The PDK used here is ASAP7 with modified .lib files: the timing, capacitance and power values were changed, while the .lef, .gds and wire RC files are unchanged. All results below are for the modified .lib, and differ from what the original PDK gives.

## src/rtl/npu_sigmoid_fifo.sv

```systemverilog
// Feedback FIFO for sigmoid results routed back to the PE input bus; strobe is delayed to align with sigmoid data.
// Latency: issue-to-stored SIGMOID_LATENCY+1 cycles, push-to-visible 1 cycle, pop-to-next-head 1 cycle.
// Backpressure: none upstream; pushes into a full FIFO are dropped (sticky overflow), pops on empty set sticky underflow.
module npu_sigmoid_fifo #(
    parameter int DATA_W          = 16,
    parameter int DEPTH           = 16,
    parameter int ADDR_W          = 4,
    parameter int SIGMOID_LATENCY = 0
) (
    input  logic              CLK,
    input  logic              npu_rst,
    input  logic [DATA_W-1:0] npu_sigmoid_dout,
    input  logic              npu_sched_sigmoid_input_en,
    input  logic              npu_sched_sigmoid_dest_sel,
    input  logic              npu_sched_sfifo_rd_en,
    output logic [DATA_W-1:0] npu_sfifo_dout,
    output logic              npu_sfifo_empty,
    output logic              npu_sfifo_full,
    output logic [ADDR_W:0]   npu_sfifo_count,
    output logic              npu_sfifo_overflow,
    output logic              npu_sfifo_underflow
);

    logic              push_raw;
    logic              push_req;
    logic              acc_push;
    logic              acc_pop;
    logic [ADDR_W:0]   count_next;
    logic [ADDR_W-1:0] wr_ptr;
    logic [ADDR_W-1:0] rd_ptr;
    logic [DATA_W-1:0] mem [DEPTH];

    assign push_raw = npu_sched_sigmoid_input_en & ~npu_sched_sigmoid_dest_sel;

    // Strobe delay line; clearing it on reset drops in-flight and reset-cycle strobes.
    generate
        if (SIGMOID_LATENCY == 0) begin : g_no_dly
            assign push_req = push_raw;
        end else begin : g_dly
            logic [SIGMOID_LATENCY-1:0] dly;
            always_ff @(posedge CLK) begin
                if (npu_rst) begin
                    dly <= '0;
                end else begin
                    dly <= (dly << 1) | SIGMOID_LATENCY'(push_raw);
                end
            end
            assign push_req = dly[SIGMOID_LATENCY-1];
        end
    endgenerate

    // A full FIFO is never empty, so a pop in the same cycle always frees a slot.
    assign acc_pop    = npu_sched_sfifo_rd_en & ~npu_sfifo_empty;
    assign acc_push   = push_req & (~npu_sfifo_full | npu_sched_sfifo_rd_en);
    assign count_next = npu_sfifo_count + {{ADDR_W{1'b0}}, acc_push} - {{ADDR_W{1'b0}}, acc_pop};

    always_ff @(posedge CLK) begin
        if (npu_rst) begin
            wr_ptr              <= '0;
            rd_ptr              <= '0;
            npu_sfifo_count     <= '0;
            npu_sfifo_empty     <= 1'b1;
            npu_sfifo_full      <= 1'b0;
            npu_sfifo_overflow  <= 1'b0;
            npu_sfifo_underflow <= 1'b0;
        end else begin
            if (acc_push) begin
                wr_ptr <= wr_ptr + 1'b1;
            end
            if (acc_pop) begin
                rd_ptr <= rd_ptr + 1'b1;
            end
            if (push_req && !acc_push) begin
                npu_sfifo_overflow <= 1'b1;
            end
            if (npu_sched_sfifo_rd_en && npu_sfifo_empty) begin
                npu_sfifo_underflow <= 1'b1;
            end
            npu_sfifo_count <= count_next;
            npu_sfifo_empty <= (count_next == '0);
            npu_sfifo_full  <= (count_next == (ADDR_W+1)'(DEPTH));
        end
    end

    always_ff @(posedge CLK) begin
        if (acc_push && !npu_rst) begin
            mem[wr_ptr] <= npu_sigmoid_dout;
        end
    end

    assign npu_sfifo_dout = npu_sfifo_empty ? '0 : mem[rd_ptr];

endmodule

```

## config.mk

```make
export PLATFORM = asap7
export DESIGN_NAME = npu_sigmoid_fifo
export DESIGN_NICKNAME = d
export VERILOG_FILES = /design/src/rtl/npu_sigmoid_fifo.sv
export SDC_FILE = /design/constraint.sdc
export NUM_CORES = 1
export LEC_CHECK = 0
export BC_NLDM_LIB_FILES = /design/modified/asap7sc7p5t_AO_RVT_FF_nldm_211120.lib /design/modified/asap7sc7p5t_INVBUF_RVT_FF_nldm_220122.lib /design/modified/asap7sc7p5t_OA_RVT_FF_nldm_211120.lib /design/modified/asap7sc7p5t_SIMPLE_RVT_FF_nldm_211120.lib /design/modified/asap7sc7p5t_SEQ_RVT_FF_nldm_220123.lib
export BUFFER_PORTS_ARGS = -buffer_cell BUFx2_ASAP7_75t_R
export CAP_MARGIN = 20
export CORE_ASPECT_RATIO = 1.2
export CORE_MARGIN = 2
export CORE_UTILIZATION = 55
export CORNER = BC
export DETAILED_ROUTE_END_ITERATION = 12
export GPL_TIMING_DRIVEN = 0
export PLACE_DENSITY = 0.85
export RECOVER_POWER = 25
export SYNTH_ARGS = -nofsm -noshare
export SYNTH_HDL_FRONTEND = slang
export SYNTH_SLANG_ARGS = --single-unit
```

## constraint.sdc

```tcl
# times in ps, capacitances in fF
create_clock -name CLK -period 530 [get_ports CLK]
set_clock_uncertainty 20 [all_clocks]
set_input_delay 106 -clock CLK [delete_from_list [all_inputs] [get_ports CLK]]
set_output_delay 106 -clock CLK [all_outputs]
set_load 5 [all_outputs]
```

## asap7_excerpts/config.mk

```make
# Some lines of asap7/config.mk
# The design's config.mk overrides what is set with ?=.
export DONT_USE_CELLS          = *x1p*_ASAP7* *xp*_ASAP7*
export DONT_USE_CELLS          += SDF* ICG*
export IO_PLACER_H             ?= M4
export IO_PLACER_V             ?= M5
export PLACE_DENSITY ?= 0.60
export MIN_ROUTING_LAYER       ?= M2
export MIN_CLK_ROUTING_LAYER   ?= M4
export MAX_ROUTING_LAYER       ?= M7
```

## asap7_excerpts/tech.lef

```lef
# Some lines of asap7/lef/asap7_tech_1x_201209.lef
LAYER M2
  TYPE ROUTING ;
  DIRECTION HORIZONTAL ;
  WIDTH 0.018 ;
  PITCH 0.045 0.036 ;
END M2
LAYER M3
  TYPE ROUTING ;
  DIRECTION VERTICAL ;
  PITCH 0.036 ;
  WIDTH 0.018 ;
END M3
LAYER M4
  TYPE ROUTING ;
  DIRECTION HORIZONTAL ;
  PITCH 0.048 ;
  WIDTH 0.024 ;
END M4
LAYER M5
  TYPE ROUTING ;
  DIRECTION VERTICAL ;
  PITCH 0.048 ;
  WIDTH 0.024 ;
END M5
LAYER M6
  TYPE ROUTING ;
  DIRECTION HORIZONTAL ;
  PITCH 0.064 ;
  WIDTH 0.032 ;
END M6
LAYER M7
  TYPE ROUTING ;
  DIRECTION VERTICAL ;
  PITCH 0.064 ;
  WIDTH 0.032 ;
  TYPE ROUTING ;
  DIRECTION VERTICAL ;
END M7
# Some lines of asap7/lef/asap7sc7p5t_28_R_1x_220121a.lef
SITE asap7sc7p5t
  CLASS CORE ;
  SIZE 0.054 BY 0.270 ;
END asap7sc7p5t
```

## asap7_excerpts/setRC.tcl

```tcl
# Some lines of asap7/setRC.tcl
# Resistance in kohm and capacitance in fF, per um of wire. Final timing uses extracted values instead.
set_layer_rc -layer M2 -resistance 4.62311E-02 -capacitance 1.84542E-01
set_layer_rc -layer M3 -resistance 3.63251E-02 -capacitance 1.53955E-01
set_layer_rc -layer M4 -resistance 2.03083E-02 -capacitance 1.89434E-01
set_layer_rc -layer M5 -resistance 1.93005E-02 -capacitance 1.71593E-01
set_layer_rc -layer M6 -resistance 1.18619E-02 -capacitance 1.76146E-01
set_layer_rc -layer M7 -resistance 1.25311E-02 -capacitance 1.47030E-01
set_wire_rc -signal -resistance 3.23151E-02 -capacitance 1.73323E-01
set_wire_rc -clock -resistance 5.13971E-02 -capacitance 1.44549E-01
```

## asap7_excerpts/modified/cells.lib

```liberty
/* Modified .lib (not the original ASAP7 values) */
/* Excerpt of the modified library that the flow read. Cells: for some kinds of gate, the type with
   the most instances after synthesis of the first run. It also covers part of the worst setup path
   after layout of the first run. Delay tables are given for some arcs of that path, cut to the rows
   and columns near its slews and loads. Of an arc's conditions, only those that set its delay on
   the path are kept. Further tables are examples, with their first few index points only. All files
   have the units and conditions of the first. Other cells, attributes and tables are omitted. */
/* /design/modified/asap7sc7p5t_AO_RVT_FF_nldm_211120.lib (modified) */
library (asap7sc7p5t_AO_RVT_FF_nldm_211120) {
  delay_model : table_lookup;
  capacitive_load_unit (1,ff);
  leakage_power_unit : "1pW";
  time_unit : "1ps";
  voltage_unit : "1V";
  input_threshold_pct_fall : 50;
  input_threshold_pct_rise : 50;
  nom_voltage : 0.77;
  output_threshold_pct_fall : 50;
  output_threshold_pct_rise : 50;
  slew_lower_threshold_pct_fall : 10;
  slew_lower_threshold_pct_rise : 10;
  slew_upper_threshold_pct_fall : 90;
  slew_upper_threshold_pct_rise : 90;
  lu_table_template (delay_template_7x7_x1) {
    variable_1 : input_net_transition;
    variable_2 : total_output_net_capacitance;
  }
  cell (AO21x1_ASAP7_75t_R) {
    area : 0.08748;
    leakage_power () {
      value : 158.289;
    }
    pin (Y) {
      direction : output;
      function : "(A1 * A2) + (B)";
      max_capacitance : 46.08;
      timing () {
        related_pin : "A1";
        timing_sense : positive_unate;
        timing_type : combinational;
        cell_rise (delay_template_7x7_x1) {
          index_1 ("5, 10, 20");
          index_2 ("0.72, 1.44");
          values ( \
            "14.6435, 17.345", \
            "15.6862, 18.392", \
            "17.4126, 20.1679" \
          );
        }
      }
    }
    pin (A1) {
      direction : input;
      capacitance : 0.520807;
      rise_capacitance : 0.520807;
      fall_capacitance : 0.513741;
    }
    pin (A2) {
      direction : input;
      capacitance : 0.532705;
      rise_capacitance : 0.532705;
      fall_capacitance : 0.532561;
    }
    pin (B) {
      direction : input;
      capacitance : 0.532949;
      rise_capacitance : 0.526527;
      fall_capacitance : 0.532949;
    }
  }
}
/* /design/modified/asap7sc7p5t_INVBUF_RVT_FF_nldm_220122.lib (modified) */
library (asap7sc7p5t_INVBUF_RVT_FF_nldm_211120) {
  lu_table_template (delay_template_7x7_x1) {
    variable_1 : input_net_transition;
    variable_2 : total_output_net_capacitance;
  }
  cell (BUFx2_ASAP7_75t_R) {
    area : 0.0729;
    leakage_power () {
      value : 124.379;
    }
    pin (Y) {
      direction : output;
      function : "A";
      max_capacitance : 92.16;
      timing () {
        related_pin : "A";
        timing_sense : positive_unate;
        timing_type : combinational;
        cell_fall (delay_template_7x7_x1) {
          index_1 ("10, 20, 40, 80, 160");
          index_2 ("2.88, 5.76, 11.52, 23.04");
          values ( \
            "23.2809, 28.3923, 37.7611, 55.9505", \
            "27.5122, 32.6272, 41.9391, 60.1185", \
            "34.1055, 39.3949, 48.8291, 67.0317", \
            "43.2917, 48.7268, 58.4222, 76.5765", \
            "56.0365, 61.9646, 71.8517, 90.0593" \
          );
        }
      }
    }
    pin (A) {
      direction : input;
      capacitance : 0.68091;
      rise_capacitance : 0.68091;
      fall_capacitance : 0.680513;
    }
  }
  cell (INVx1_ASAP7_75t_R) {
    area : 0.04374;
    leakage_power () {
      value : 52.1859;
    }
    pin (Y) {
      direction : output;
      function : "!A";
      max_capacitance : 46.08;
      timing () {
        related_pin : "A";
        timing_sense : negative_unate;
        timing_type : combinational;
        cell_rise (delay_template_7x7_x1) {
          index_1 ("5, 10");
          index_2 ("0.72, 1.44");
          values ( \
            "5.14806, 7.10554", \
            "6.61307, 8.77241" \
          );
        }
      }
    }
    pin (A) {
      direction : input;
      capacitance : 0.656367;
      rise_capacitance : 0.656331;
      fall_capacitance : 0.656367;
    }
  }
}
/* /design/modified/asap7sc7p5t_OA_RVT_FF_nldm_211120.lib (modified) */
library (asap7sc7p5t_OA_RVT_FF_nldm_211120) {
  lu_table_template (delay_template_7x7_x1) {
    variable_1 : input_net_transition;
    variable_2 : total_output_net_capacitance;
  }
  power_lut_template (power_template_7x7_x1) {
    variable_1 : input_transition_time;
    variable_2 : total_output_net_capacitance;
  }
  cell (OA211x2_ASAP7_75t_R) {
    area : 0.11664;
    pin (Y) {
      direction : output;
      function : "(A1 * B * C) + (A2 * B * C)";
      max_capacitance : 92.16;
      timing () {
        related_pin : "A2";
        timing_sense : positive_unate;
        timing_type : combinational;
        cell_fall (delay_template_7x7_x1) {
          index_1 ("20, 40");
          index_2 ("1.44, 2.88");
          values ( \
            "33.0047, 36.4598", \
            "39.996, 43.4228" \
          );
        }
      }
    }
    pin (A1) {
      direction : input;
      capacitance : 0.449168;
      rise_capacitance : 0.44541;
      fall_capacitance : 0.449168;
    }
    pin (A2) {
      direction : input;
      capacitance : 0.473448;
      rise_capacitance : 0.473156;
      fall_capacitance : 0.473448;
    }
    pin (B) {
      direction : input;
      capacitance : 0.362724;
      rise_capacitance : 0.362724;
      fall_capacitance : 0.357142;
    }
    pin (C) {
      direction : input;
      capacitance : 0.371227;
      rise_capacitance : 0.371227;
      fall_capacitance : 0.364488;
    }
  }
  cell (OA33x2_ASAP7_75t_R) {
    area : 0.1458;
    pin (Y) {
      direction : output;
      function : "(A1 * B1) + (A1 * B2) + (A1 * B3) + (A2 * B1) + (A2 * B2) + (A2 * B3) + (A3 * B1) + (A3 * B2) + (A3 * B3)";
      max_capacitance : 92.16;
      timing () {
        related_pin : "B2";
        timing_sense : positive_unate;
        timing_type : combinational;
        when : "(A1 * !A2 * !A3 * !B1 * !B3)";
        cell_fall (delay_template_7x7_x1) {
          index_1 ("5, 10, 20, 40");
          index_2 ("1.44, 2.88");
          values ( \
            "31.8958, 35.9906", \
            "33.1414, 37.237", \
            "35.8387, 39.9275", \
            "41.0883, 45.2038" \
          );
        }
      }
    }
    pin (A1) {
      direction : input;
      capacitance : 0.480181;
      rise_capacitance : 0.479428;
      fall_capacitance : 0.480181;
    }
    pin (A2) {
      direction : input;
      capacitance : 0.456008;
      rise_capacitance : 0.454958;
      fall_capacitance : 0.456008;
    }
    pin (A3) {
      direction : input;
      capacitance : 0.50924;
      rise_capacitance : 0.50924;
      fall_capacitance : 0.503278;
    }
    pin (B1) {
      direction : input;
      capacitance : 0.508655;
      rise_capacitance : 0.502377;
      fall_capacitance : 0.508655;
    }
    pin (B2) {
      direction : input;
      capacitance : 0.492532;
      rise_capacitance : 0.486203;
      fall_capacitance : 0.492532;
    }
    pin (B3) {
      direction : input;
      capacitance : 0.538574;
      rise_capacitance : 0.538574;
      fall_capacitance : 0.538315;
    }
  }
  cell (OAI21x1_ASAP7_75t_R) {
    area : 0.11664;
    leakage_power () {
      value : 193.222;
    }
    pin (Y) {
      direction : output;
      function : "(!A1 * !A2) + (!B)";
      max_capacitance : 46.08;
      internal_power () {
        related_pin : "B";
        when : "(!A1 * A2)";
        rise_power (power_template_7x7_x1) {
          index_1 ("5, 10, 20");
          index_2 ("0.72, 1.44, 2.88");
          values ( \
            "0.641113, 0.65351, 0.670752", \
            "0.626261, 0.633742, 0.649547", \
            "0.626439, 0.632116, 0.63803" \
          );
        }
      }
    }
    pin (A1) {
      direction : input;
      capacitance : 1.02854;
      rise_capacitance : 1.02854;
      fall_capacitance : 1.01668;
    }
    pin (A2) {
      direction : input;
      capacitance : 0.895504;
      rise_capacitance : 0.894416;
      fall_capacitance : 0.895504;
    }
    pin (B) {
      direction : input;
      capacitance : 1.14448;
      rise_capacitance : 1.14396;
      fall_capacitance : 1.14448;
    }
  }
}
/* /design/modified/asap7sc7p5t_SIMPLE_RVT_FF_nldm_211120.lib (modified) */
library (asap7sc7p5t_SIMPLE_RVT_FF_nldm_250407) {
  lu_table_template (delay_template_7x7) {
    variable_1 : input_net_transition;
    variable_2 : total_output_net_capacitance;
  }
  power_lut_template (power_template_7x7) {
    variable_1 : input_transition_time;
    variable_2 : total_output_net_capacitance;
  }
  cell (AND3x1_ASAP7_75t_R) {
    area : 0.08748;
    cell_leakage_power : 154.113;
    leakage_power () {
      value : 154.113;
    }
    pin (Y) {
      direction : output;
      function : "(A * B * C)";
      max_capacitance : 46.08;
      timing () {
        related_pin : "C";
        timing_sense : positive_unate;
        timing_type : combinational;
        cell_fall (delay_template_7x7) {
          index_1 ("10, 20, 40");
          index_2 ("0.72, 1.44, 2.88");
          values ( \
            "12.8406, 14.7526, 18.2199", \
            "15.6551, 17.5987, 21.0969", \
            "19.6089, 21.6229, 25.1794" \
          );
        }
      }
    }
    pin (A) {
      direction : input;
      capacitance : 0.522658;
      rise_capacitance : 0.521938;
      fall_capacitance : 0.522658;
    }
    pin (B) {
      direction : input;
      capacitance : 0.489958;
      rise_capacitance : 0.489958;
      fall_capacitance : 0.481021;
    }
    pin (C) {
      direction : input;
      capacitance : 0.516334;
      rise_capacitance : 0.516334;
      fall_capacitance : 0.506782;
    }
  }
  cell (FAx1_ASAP7_75t_R) {
    area : 0.20412;
    cell_leakage_power : 369.392;
    leakage_power () {
      value : 369.392;
    }
    pin (CON) {
      direction : output;
      function : "(!A * !B) + (!A * !CI) + (!B * !CI)";
      max_capacitance : 46.08;
      timing () {
        related_pin : "A";
        timing_sense : negative_unate;
        timing_type : combinational;
        cell_rise (delay_template_7x7) {
          index_1 ("5, 10, 20");
          index_2 ("0.72, 1.44, 2.88");
          values ( \
            "15.1698, 19.2521, 27.3269", \
            "16.6324, 20.7284, 28.8273", \
            "19.308, 23.4038, 31.523" \
          );
        }
      }
    }
    pin (SN) {
      direction : output;
      function : "(A * B * !CI) + (A * !B * CI) + (!A * B * CI) + (!A * !B * !CI)";
      max_capacitance : 46.08;
    }
    pin (A) {
      direction : input;
      capacitance : 2.4315;
      rise_capacitance : 2.4315;
      fall_capacitance : 2.42927;
    }
    pin (B) {
      direction : input;
      capacitance : 2.66796;
      rise_capacitance : 2.66406;
      fall_capacitance : 2.66796;
    }
    pin (CI) {
      direction : input;
      capacitance : 1.96504;
      rise_capacitance : 1.96236;
      fall_capacitance : 1.96504;
    }
  }
  cell (NAND2x1_ASAP7_75t_R) {
    area : 0.08748;
    cell_leakage_power : 200.813;
    leakage_power () {
      value : 200.813;
    }
    pin (Y) {
      direction : output;
      function : "(!A) + (!B)";
      max_capacitance : 46.08;
      timing () {
        related_pin : "A";
        timing_sense : negative_unate;
        timing_type : combinational;
        cell_rise (delay_template_7x7) {
          index_1 ("5, 10, 20");
          index_2 ("0.72, 1.44");
          values ( \
            "9.22838, 11.6111", \
            "11.1788, 13.5758", \
            "14.6302, 17.4822" \
          );
        }
      }
      internal_power () {
        related_pin : "B";
        rise_power (power_template_7x7) {
          index_1 ("5, 10, 20");
          index_2 ("0.72, 1.44");
          values ( \
            "0.442876, 0.484207", \
            "0.403929, 0.439788", \
            "0.39016, 0.411612" \
          );
        }
      }
    }
    pin (A) {
      direction : input;
      capacitance : 1.18688;
      rise_capacitance : 1.18688;
      fall_capacitance : 1.14984;
    }
    pin (B) {
      direction : input;
      capacitance : 1.1886;
      rise_capacitance : 1.18683;
      fall_capacitance : 1.1886;
    }
  }
  cell (NOR2x1_ASAP7_75t_R) {
    area : 0.08748;
    cell_leakage_power : 106.884;
    leakage_power () {
      value : 106.884;
    }
    pin (Y) {
      direction : output;
      function : "(!A * !B)";
      max_capacitance : 46.08;
      timing () {
        related_pin : "A";
        timing_sense : negative_unate;
        timing_type : combinational;
        cell_rise (delay_template_7x7) {
          index_1 ("5, 10, 20");
          index_2 ("0.72, 1.44, 2.88");
          values ( \
            "9.40427, 12.0226, 17.1436", \
            "11.0935, 13.7954, 18.942", \
            "13.2697, 16.4911, 22.2099" \
          );
        }
      }
    }
    pin (A) {
      direction : input;
      capacitance : 0.893341;
      rise_capacitance : 0.863255;
      fall_capacitance : 0.893341;
    }
    pin (B) {
      direction : input;
      capacitance : 0.905436;
      rise_capacitance : 0.905436;
      fall_capacitance : 0.903829;
    }
  }
  cell (OR2x2_ASAP7_75t_R) {
    area : 0.08748;
    cell_leakage_power : 212.53;
    leakage_power () {
      value : 212.53;
    }
    pin (Y) {
      direction : output;
      function : "(A) + (B)";
      max_capacitance : 92.16;
      timing () {
        related_pin : "A";
        timing_sense : positive_unate;
        timing_type : combinational;
        cell_rise (delay_template_7x7) {
          index_1 ("5, 10, 20");
          index_2 ("1.44, 2.88, 5.76");
          values ( \
            "10.7128, 12.4793, 15.5933", \
            "11.8833, 13.6452, 16.7651", \
            "14.0894, 15.8513, 18.9628" \
          );
        }
      }
    }
    pin (A) {
      direction : input;
      capacitance : 0.476519;
      rise_capacitance : 0.466054;
      fall_capacitance : 0.476519;
    }
    pin (B) {
      direction : input;
      capacitance : 0.474795;
      rise_capacitance : 0.474795;
      fall_capacitance : 0.474321;
    }
  }
  cell (XNOR2x2_ASAP7_75t_R) {
    area : 0.16038;
    cell_leakage_power : 382.825;
    leakage_power () {
      value : 382.825;
    }
    pin (Y) {
      direction : output;
      function : "(A * B) + (!A * !B)";
      max_capacitance : 92.16;
      timing () {
        related_pin : "A";
        timing_sense : non_unate;
        timing_type : combinational;
        cell_rise (delay_template_7x7) {
          index_1 ("5, 10");
          index_2 ("1.44, 2.88");
          values ( \
            "19.4912, 21.6225", \
            "20.5773, 22.7137" \
          );
        }
      }
    }
    pin (A) {
      direction : input;
      capacitance : 0.941549;
      rise_capacitance : 0.935972;
      fall_capacitance : 0.941549;
    }
    pin (B) {
      direction : input;
      capacitance : 0.882476;
      rise_capacitance : 0.882476;
      fall_capacitance : 0.798849;
    }
  }
}
/* /design/modified/asap7sc7p5t_SEQ_RVT_FF_nldm_220123.lib (modified) */
library (asap7sc7p5t_SEQ_RVT_FF_nldm_220123) {
  lu_table_template (delay_template_7x7) {
    variable_1 : input_net_transition;
    variable_2 : total_output_net_capacitance;
  }
  power_lut_template (passive_power_template_7x1) {
    variable_1 : input_transition_time;
  }
  cell (DFFHQNx1_ASAP7_75t_R) {
    area : 0.2916;
    leakage_power () {
      value : 207.963;
    }
    pin (QN) {
      direction : output;
      function : "IQN";
      max_capacitance : 46.08;
      timing () {
        related_pin : "CLK";
        timing_sense : non_unate;
        timing_type : rising_edge;
        cell_fall (delay_template_7x7) {
          index_1 ("10, 20, 40");
          index_2 ("1.44, 2.88, 5.76");
          values ( \
            "34.7049, 40.0784, 48.3172", \
            "37.2308, 42.5986, 50.8401", \
            "40.8775, 46.2441, 54.4854" \
          );
        }
      }
    }
    pin (CLK) {
      direction : input;
      capacitance : 0.53245;
      rise_capacitance : 0.527798;
      fall_capacitance : 0.53245;
      internal_power () {
        when : "(!D * !QN)";
        fall_power (passive_power_template_7x1) {
          index_1 ("5, 10, 20");
          values ( \
            "0.744537, 0.738527, 0.733178" \
          );
        }
      }
    }
    pin (D) {
      direction : input;
      capacitance : 0.633777;
      rise_capacitance : 0.633777;
      fall_capacitance : 0.631641;
    }
    ff (IQN,IQNN) {
      clocked_on : "CLK";
      next_state : "!D";
    }
  }
}
```

# results with the modified .lib
# Cells and area after synthesis of the first run, for the excerpt's cell types
[synth_cell_usage]
columns = ["lib_cell", "count", "area_um2"]
rows = [
  ["NAND2x1", 354, 30.968],
  ["DFFHQNx1", 277, 80.773],
  ["OAI21x1", 183, 21.345],
  ["INVx1", 146, 6.386],
  ["OA211x2", 129, 15.047],
  ["BUFx2", 66, 4.811],
  ["OA33x2", 32, 4.666],
  ["AND3x1", 29, 2.537],
  ["AO21x1", 29, 2.537],
  ["NOR2x1", 22, 1.925],
  ["XNOR2x2", 6, 0.962],
  ["OR2x2", 6, 0.525],
  ["FAx1", 1, 0.204],
  ["other types (22)", 193, 21.389],
  ["total", 1473, 194.074],
]

# Slew, load and delay along the final worst setup path of the first run
# Loads are pin plus wire capacitance. Wire resistance can move a delay away from a plain table lookup.
[layout_path_start]
path_type = "register to output"
launch_clk_at_ps = 107.4
[layout_arcs]
columns = ["lib_cell", "arc", "edge_in_out", "wire_delay_in_ps", "input_transition_ps", "fanout", "load_fF", "arc_delay_ps", "t_out_ps"]
rows = [
  ["DFFHQNx1", "CLK to QN", "rise to fall", 0.0, 18.4, 4, 4.88, 47.3, 154.7],
  ["BUFx2", "A to Y", "fall to fall", 1.1, 34.3, 10, 13.12, 48.0, 203.8],
  ["BUFx2", "A to Y", "fall to fall", 2.2, 52.2, 10, 9.03, 46.2, 252.2],
  ["OA211x2", "A2 to Y", "fall to fall", 1.2, 38.8, 1, 1.40, 39.4, 292.8],
  ["OA33x2", "B2 to Y", "fall to fall", 0.3, 13.7, 1, 2.38, 36.6, 329.7],
  ["AND3x1", "C to Y", "fall to fall", 0.7, 18.8, 1, 1.59, 17.5, 347.9],
  ["BUFx2", "A to Y", "fall to fall", 0.3, 10.9, 1, 5.54, 27.7, 375.9],
]
[layout_capture]
arrival_time_ps = 377.1
required_ps = 404.0
slack_ps = 26.9

# results with the modified .lib
==> metrics.md, run 1 <==
| Metric | Value |
|---|---|
| Max_slew headroom | 62.1% |
| Synth warn | 1 |
| Clock slew at reported path FFs | 19 ps |
| Dpl cells | 1651 |
| CTS tree | done |
| Fin util | 59.6% |
| Startpoint types | flip-flop |
| Post-synthesis cell count | 1473 |
| Tot GR Track Use | 10.3% |
| Yosys top cell area share | 41.6% |
| Die Y | 24.6 um |
| CTS max path bufs | 3 |
| Avg WL per Cell | 2.71 um |
| Largest net degree at the start of global routing | 14 |
| Vias per cell | 7.94 |
| WS Path Type | flip-flop to output pin |
| Filler instances | 1778 |
| Share of cells above drive strength 1 | 30.0% |
| Post-route setup TNS | 0 ps |
| Asr flop ratio synth | 0% |
| Final period util | 94.9% |
| Vias in the first global route | 12200 |
| Rows | 75 |
| Top post-synthesis cells by count | 354 x NAND2x1, 277 x DFFHQNx1, 183 x OAI21x1 |
| Final setup fails | 0 |
| Syn_area_per_cell | 0.132 um2 |
| Min-Delay Startpoint | npu_sigmoid_dout[12] |
| First-pass iteration count of the detailed router | 4 |
| First-pass GRT wire length | 6840 um |
| Outcome | complete, no violations |
| Later-pin clock latency in the skew report | 108 ps |
| Max_cap viols | 0 |
| Critical Path AT | 377 ps |
| # diodes | 0 |
| Clk root buf | BUFx4 |
| PortBufs | 28 |
| Top-count cell post-synth | NAND2x1 |
| Num CTS Buffers | 27 |
| Worst Hold Class | input port to flip-flop |
| Fmax | 1.99 GHz |
| Clock sinks | 277 |
| Final wirelength | 4600 um |
| Post-Syn Area | 194 um2 |
| Routed Antenna Nets | 0 |
| Routability congestion estimate | 0.604 |
| I/O Pins | 46 |
| Crit. End Element | output pin |
| R2R Path Start | npu_sfifo_empty |
| Min Tclk post-route | 503 ps |
| Synth cell types | 35 |
| Initial core utilization | 56.2% |
| Final Max Tran Viols | 0 |
| Worst vdd ir | 4.07 mV |
| Die width | 21.1 um |
| WHS | 13.1 ps |
| Count of final hold-check violations | 0 |
| # DRC | 0 |
| Worst EP required | 404 ps |
| Core area | 346 um2 |
| Hpwl dp | 3450 um |
| Seq/Total Area, Yosys | 41.6% |
| Worst Path Max Fanout | 10 |
| RSZ-0062 raised after global routing | no |
| Synth area leader | DFFHQNx1 |
| Ys flop type | DFFHQNx1 |
| Synth area leaders | DFFHQNx1 42%, NAND2x1 16%, OAI21x1 11%, OA211x2 7.8%, INVx1 3.3% |
| Via Count | 13500 |
| Initial DRC Count | 380 |
| H-tree depth | 1 |
| Layout area overhead | 6.10% |
| Seq cells post-synth | 277 |
| Die area | 520 um2 |
| P_leak | 294 nW |
| Worst Tran Pin Value | 121 ps |
| Nets@finish | 1553 |
| Pwr Total | 2.45 mW |
| Power per cell area | 11900 mW/mm2 |
| Syn Nets | 1495 |
| Non-Filler Instances | 1699 |
| Gr ovfl total | 0 |
## cell families after synthesis
group	share of synthesized area [%]
buf+inv	10.7
simple gates	21.7
xor+xnor	0.578
flops	41.6
compound gates	25.3
fa+ha+maj	0.105
## metrics by stage
| stage | cell area, um2 | setup WS, ps |
|---|---|---|
| CTS | 208 | 30.5 |
| floorplan | 194 | 190 |
| global route | 206 | 19.2 |
| detailed placement | 200 | 145 |
| finish | 206 | 26.9 |
| global placement | 200 | 145 |
## layout by cell type (no fill, tap or decap), types with 22 or more instances in the layout
| cell | count |
|---|---|
| NAND2x1 | 354 |
| DFFHQNx1 | 277 |
| OAI21x1 | 183 |
| INVx1 | 156 |
| OA211x2 | 129 |
| BUFx2 | 125 |
| OA21x2 | 49 |
| OA33x2 | 32 |
| BUFx8 | 31 |
| BUFx3 | 30 |
| AND3x1 | 30 |
| AO21x1 | 29 |
| NOR2x1 | 22 |
## worst max-delay path: stages, from the launching register on
cell      delay, ps
DFFHQNx1         47
BUFx2            48
BUFx2            46
OA211x2          39
OA33x2           37
AND3x1           18
BUFx2            28
## power by group
group | leakage [nW] | switching, mW | internal [mW] | total [mW]
sequential | 51.1 | 0.0612 | 0.924 | 0.985
combinational | 234 | 0.280 | 0.347 | 0.627
clock | 8.61 | 0.285 | 0.554 | 0.839
## final timing paths
kind                                      endpoint  slack [ps]  depth (start not counted)
worst max-delay path            npu_sfifo_dout[13]          27                          6
worst min register to register           mem[1][4]          14                          1
worst max register to register      npu_sfifo_full         206                         10
worst min-delay path                   mem[13][12]          13                          3
## state kept, by name (all words and copies together) (netlist names), named ones only
name	cells
rd_ptr	4
npu_sfifo_overflow	1
wr_ptr	4
mem	256
npu_sfifo_full	1
npu_sfifo_empty	1
npu_sfifo_underflow	1
npu_sfifo_count	5
## what timing repair did
item / CTS / global route
setup buffers: 0 / 0
endpoints found under the hold margin: 6 / 0
hold buffers: 1 / 0
gates resized for setup: 0 / 0
## per-layer routing
metal	vias to the layer above	track usage, %	routed length [um]
M5	2	2.44	157
M3	969	22.8	2370
M1	5002	-	-
M7	-	0	2
M6	2	0	0
M4	107	1.95	562
M2	7405	22.4	1510
## layout make-up
| type | count | area, um2 | share of cell area (%) |
|---|---|---|---|
| Sequential cell | 277 | 80.8 | 39.2 |
| Multi-Input combinational cell | 898 | 92.2 | 44.8 |
| Clock buffer | 38 | 6.66 | 3.24 |
| Buffer | 151 | 13.0 | 6.29 |
| Inverter | 147 | 6.43 | 3.12 |
| Tap cell | 150 | 4.37 | 2.12 |
| Timing Repair Buffer | 29 | 2.11 | 1.03 |
| Clock inverter | 9 | 0.394 | 0.191 |
No activity file was read; power rests on OpenSTA's default activity.
==> inputs of run 2 (changes only) <==
ABC_AREA = 1   (was not set)
# results with the modified .lib
==> run 2 against run 1 <==
  * Cell count is 1.7% lower
  * Die area down 3.1%
  * Power up 2.0%
  * Non-clock buffer count is 16 lower
  * Routed wire length up 4.7%
  * Via count increased by 1.1%
  * Clock-buffer cell count fell by 3
  * Register-to-register slack better by 7 ps
==> metrics.md, run 2 <==
| Metric | Value |
|---|---|
| First-pass iteration count of the detailed router | 4 |
| Later-pin clock latency in the skew report | 114 ps |
| Share of cells above drive strength 1 | 32.5% |
| Largest net degree at the start of global routing | 15 |
| Avg WL per Cell | 2.88 um |
| Non-Filler Instances | 1670 |
| RSZ-0062 raised after global routing | no |
| Seq/Total Area, Yosys | 43.2% |
| Tot GR Track Use | 11.1% |
| Routed Antenna Nets | 0 |
| Worst Hold Class | input port to flip-flop |
| Max_slew headroom | 60.7% |
| Clock sinks | 277 |
| Top post-synthesis cells by count | 286 x AO21x1, 277 x DFFHQNx1, 247 x OA21x2 |
| Dpl cells | 1619 |
| Pwr Total | 2.50 mW |
| Fmax | 1.94 GHz |
| Via Count | 13600 |
| H-tree depth | 1 |
| Syn Nets | 1448 |
| Vias in the first global route | 11900 |
| Post-Syn Area | 187 um2 |
| CTS max path bufs | 3 |
| P_leak | 267 nW |
| Core area | 334 um2 |
| PortBufs | 45 |
| Power per cell area | 12500 mW/mm2 |
| Initial core utilization | 55.9% |
| Synth cell types | 30 |
| Nets@finish | 1527 |
| Fin util | 59.9% |
| Commonest non-fill, non-tap cell in the layout | AO21x1 |
| DRT M2 WL | 1580 um |
| Synth warn | 1 |
| Max_cap viols | 0 |
| Final Max Tran Viols | 0 |
| Worst Path Max Fanout | 10 |
| Die Y | 24.2 um |
| Post-route setup TNS | 0 ps |
| Synth area leader | DFFHQNx1 |
| Count of final hold-check violations | 0 |
| Vias per cell | 8.17 |
| M3 WL | 2340 um |
| # DRC | 0 |
| WS Path Type | flip-flop to output pin |
| Layout area overhead | 7.31% |
| Reg with most FFs | mem |
| Initial DRC Count | 227 |
| Worst vdd ir | 4.00 mV |
| Largest regs | mem x256, npu_sfifo_count x5 |
| Startpoint types | flip-flop |
| Final setup fails | 0 |
| Rows | 74 |
| Crit. End Element | output pin |
| Hpwl dp | 3480 um |
| Max FFs per register | 256 |
| Most frequent cells in the layout | 286 x AO21x1, 277 x DFFHQNx1, 247 x OA21x2 |
| Outcome | complete, no violations |
| Worst EP required | 404 ps |
| Num CTS Buffers | 28 |
| Asr flop ratio synth | 0% |
| First-pass GRT wire length | 6970 um |
| Post-synthesis cell count | 1426 |
| I/O Pins | 46 |
| Final period util | 97.1% |
| Min Tclk post-route | 515 ps |
| Gr ovfl total | 0 |
| Top-count cell post-synth | AO21x1 |
| DR WL M4 | 666 um |
| Final wirelength | 4810 um |
| Seq cells post-synth | 277 |
| Syn_area_per_cell | 0.131 um2 |
| CTS tree | done |
| Yosys top cell area share | 43.2% |
| Clock slew at reported path FFs | 19 ps |
| Filler instances | 1679 |
| Clk root buf | BUFx4 |
| Ys flop type | DFFHQNx1 |
| Routability congestion estimate | 0.638 |
| Worst Tran Pin Value | 126 ps |
| Synth area leaders | DFFHQNx1 43%, OA21x2 13%, AO21x1 13%, NAND2x1 11%, AOI21x1 3.4% |
| # diodes | 0 |
| Die area | 504 um2 |
| Die width | 20.8 um |
| Critical Path AT | 389 ps |
| WHS | 4.49 ps |
## run 2: report_power, final
group | leakage, nW | internal [mW] | total [mW] | switching [mW]
clock | 8.06 | 0.509 | 0.801 | 0.291
sequential | 50.6 | 0.899 | 0.939 | 0.0403
combinational | 208 | 0.420 | 0.761 | 0.340
total | 267 | 1.83 | 2.50 | 0.672
## run 2: stage by stage
step,worst slack [ps],cell area [um2]
6_report,15.4,200
5_1_grt,6.05,200
4_1_cts,20.6,201
3_5_place_dp,141,194
3_3_place_gp,142,194
2_1_floorplan,192,187
## run 2: layout make-up
type                            count  area, um2  area share (%)
Tap cell                          148       4.32            2.15
Clock inverter                     12      0.656           0.327
Sequential cell                   277       80.8            40.3
Inverter                           40       1.81           0.902
Multi-Input combinational cell    994       94.3            47.0
Clock buffer                       35       6.02            3.00
Buffer                            115       9.05            4.52
Timing Repair Buffer               49       3.57            1.78
## run 2: final timing paths
check	start	end	slack, ps	depth (start not counted)
worst max register to register	npu_sfifo_full	mem[5][12]	213	7
worst min-delay path	npu_sigmoid_dout[6]	mem[0][6]	4	2
worst max-delay path	flip-flop	npu_sfifo_dout[12]	15	8
worst min register to register	rd_ptr[2]	flip-flop	26	2
## run 2: per-layer routing
| metal | global-route usage (%) | share of wire [%] |
|---|---|---|
| M7 | 0 | 0 |
| M6 | 0 | 0.12 |
| M5 | 3.20 | 4.4 |
| M4 | 2.48 | 14 |
| M3 | 23.2 | 49 |
| M2 | 25.0 | 33 |
## run 2: worst max-delay path, cell delays in order (launching register included)
cell,delay [ps]
DFFHQNx1,45
INVx2,20
BUFx2,42
BUFx2,44
AO21x1,27
AOI21x1,17
OAI21x1,18
AOI21x1,17
BUFx2,33
## run 2: logic make-up after synthesis
family,Yosys count,synth area share (%)
buffers and inverters,155,6.01
xor gates and xnor gates,4,0.343
and+or+nand+nor,368,17.9
DFF,277,43.2
adders and majority gates,1,0.109
AOI/OAI and AO/OA,621,32.4
## run 2: timing repair
item,4_1_cts,5_1_grt
gates resized for setup,0,0
hold buffers,0,4
endpoints found under the hold margin,0,9
setup buffers,0,0
==> inputs of run 3 (changes only) <==
PLACE_DENSITY = 0.88   (was 0.85)
clock period = 436 ps   (was 530 ps; I/O delays follow)
# results with the modified .lib
==> run 3 against run 2 <==
  * The run now ends with setup timing unresolved
  * Hold slack better by 7.2 ps
  * Worst setup slack worse by 31 ps
  * Cell count is 1.2% higher
  * Combinational power is 29% higher
  * Routed wire length is 1.2% lower
  * Largest cell class unchanged
  * Die area stayed put
  * Final area is 1.9% higher
  * Global-route usage is 0.10 points lower
==> metrics.md, run 3 (synthesis gave the netlist of run 2 again) <==
| Metric | Value |
|---|---|
| Worst Path Max Fanout | 11 |
| Final Max Tran Viols | 0 |
| # diodes | 0 |
| CTS tree | done |
| Initial core utilization | 55.9% |
| H-tree depth | 1 |
| Power per cell area | 15400 mW/mm2 |
| Final wirelength | 4750 um |
| Nets@finish | 1545 |
| Final period util | 104% |
| Outcome | finished with violations |
| Slowest-stage cell, CP | DFFHQNx2 |
| First-pass iteration count of the detailed router | 4 |
| I/O Pins | 46 |
| Routed Antenna Nets | 0 |
| CTS max path bufs | 3 |
| Later-pin clock latency in the skew report | 108 ps |
| Critical path depth in cells | 8 |
| Post-DP Area | 194 um2 |
| Vias per cell | 8.08 |
| Crit path to | npu_sfifo_dout[4] |
| Filler instances | 1639 |
| Max_slew headroom | 60.1% |
| Pre-CTS setup slack | 68.3 ps |
| Largest stage delay on the critical path | 54 ps |
| Clk root buf | BUFx4 |
| P_leak | 274 nW |
| Worst Tran Pin Value | 128 ps |
| Startpoint types | flip-flop |
| R2r setup slk | 129 ps |
| Final setup fails | 16 |
| R2R Path Start | npu_sfifo_full |
| Crit. End Element | output pin |
| Layout area overhead | 9.33% |
| Most frequent cells in the layout | 286 x AO21x1, 275 x DFFHQNx1, 247 x OA21x2 |
| CP dominant cell by count | AOI21x1 |
| Largest net degree at the start of global routing | 14 |
| Core area | 334 um2 |
| Fmax | 2.21 GHz |
| Initial DRC Count | 232 |
| Rows | 74 |
| Fin area | 204 um2 |
| Worst-path cell chain | INVx4 > BUFx6f > BUFx4f > AO21x1 > AOI21x1 > OAI21x1 > AOI21x1 > BUFx3 |
| Fin util | 61.1% |
| Clock slew at reported path FFs | 19 ps |
| Most used routing layer in global routing | M2 |
| Worst Hold Class | input port to flip-flop |
| Non-Filler Instances | 1690 |
| Worst path top cell family by delay | buffers and inverters |
| Die Y | 24.2 um |
| Failing checks | setup timing |
| # DRC | 0 |
| M2 usage | 24.2% |
| PortBufs | 45 |
| Setup WS post-layout | -15.7 ps |
| WS Path Type | flip-flop to output pin |
| Num CTS Buffers | 27 |
| Die area | 504 um2 |
| Commonest non-fill, non-tap cell in the layout | AO21x1 |
| Die width | 20.8 um |
| Count of final hold-check violations | 0 |
| CP bufs+invs | 4 |
| Dpl cells | 1619 |
| RSZ-0062 raised after global routing | yes |
| Worst EP required | 329 ps |
| First-pass GRT wire length | 6960 um |
| M4 Usage GRT | 3.16% |
| Worst vdd ir | 6.05 mV |
| Critical Path AT | 345 ps |
| Reg with most FFs | mem |
| Max_cap viols | 0 |
| Min Tclk post-route | 452 ps |
| M3 Use GR | 23.3% |
| Max FFs per register | 256 |
| WHS | 11.7 ps |
| Via Count | 13700 |
| Largest regs | mem x256, npu_sfifo_count x5 |
| Vias in the first global route | 11900 |
| Share of cells above drive strength 1 | 33.5% |
| Setup bufs post-CTS | 0 |
| Hpwl dp | 3490 um |
| Min-Delay Startpoint | npu_sched_sfifo_rd_en |
| Gr ovfl total | 0 |
| Worst-case reg-to-reg path depth | 7 |
| Tot GR Track Use | 11.0% |
| Reg2Reg Capture Point | mem[5][13] |
| Avg WL per Cell | 2.81 um |
| Clock sinks | 277 |
| Routability congestion estimate | 0.626 |
==> run 3: area by class of cell <==
cell class / instances / area (um2) / area share, %
plain buffers: 115 / 10.6 / 5.20
clock buffers: 38 / 6.60 / 3.23
clock inverters: 10 / 0.437 / 0.214
inverters: 40 / 1.84 / 0.899
multi-input cells: 994 / 94.3 / 46.2
flip-flops and latches: 277 / 80.8 / 39.6
well taps: 148 / 4.32 / 2.11
repair buffers: 68 / 5.28 / 2.58
==> run 3: worst min path at each step <==
stage	cells past startpoint	to
2_1_floorplan	2	flip-flop
6_report	4	npu_sfifo_underflow
5_1_grt	4	npu_sfifo_underflow
4_1_cts	3	mem[0][15]
3_5_place_dp	2	flip-flop
3_3_place_gp	2	flip-flop
==> run 3: worst reg2reg max path, stage delays in order, from the launching register on <==
cell	delay, ps
DFFHQNx1	39
NOR2x1	29
OR5x2	32
INVx1	33
NAND2x1	64
BUFx12f	46
NAND2x1	11
OA21x2	21
==> run 3: metrics by stage <==
step                total power [mW]  TNS, ps
floorplan                       1.91        0
global placement                2.09        0
detailed placement              2.09        0
CTS                             3.12     -180
global route                    3.19     -349
finish                          3.14     -207
==> run 3: power breakdown <==
part           internal, mW  switching, mW
sequential             1.09         0.0512
clock                 0.666          0.342
combinational         0.567          0.418
==> run 3: timing repair <==
| action | in CTS | in global routing |
|---|---|---|
| setup endpoints to repair | 16 | 16 |
| hold buffers | 20 | 0 |
| hold endpoints to repair | 85 | 0 |
| gates cloned | 2 | 1 |
| gates resized for setup | 87 | 11 |
| pin swaps | 0 | 0 |
==> run 3: layer usage <==
metal	vias up	wire length (um)
M4	142	691
M2	7417	1530
M1	4987	-
M7	-	0
M6	0	0
M5	2	188
M3	1108	2340
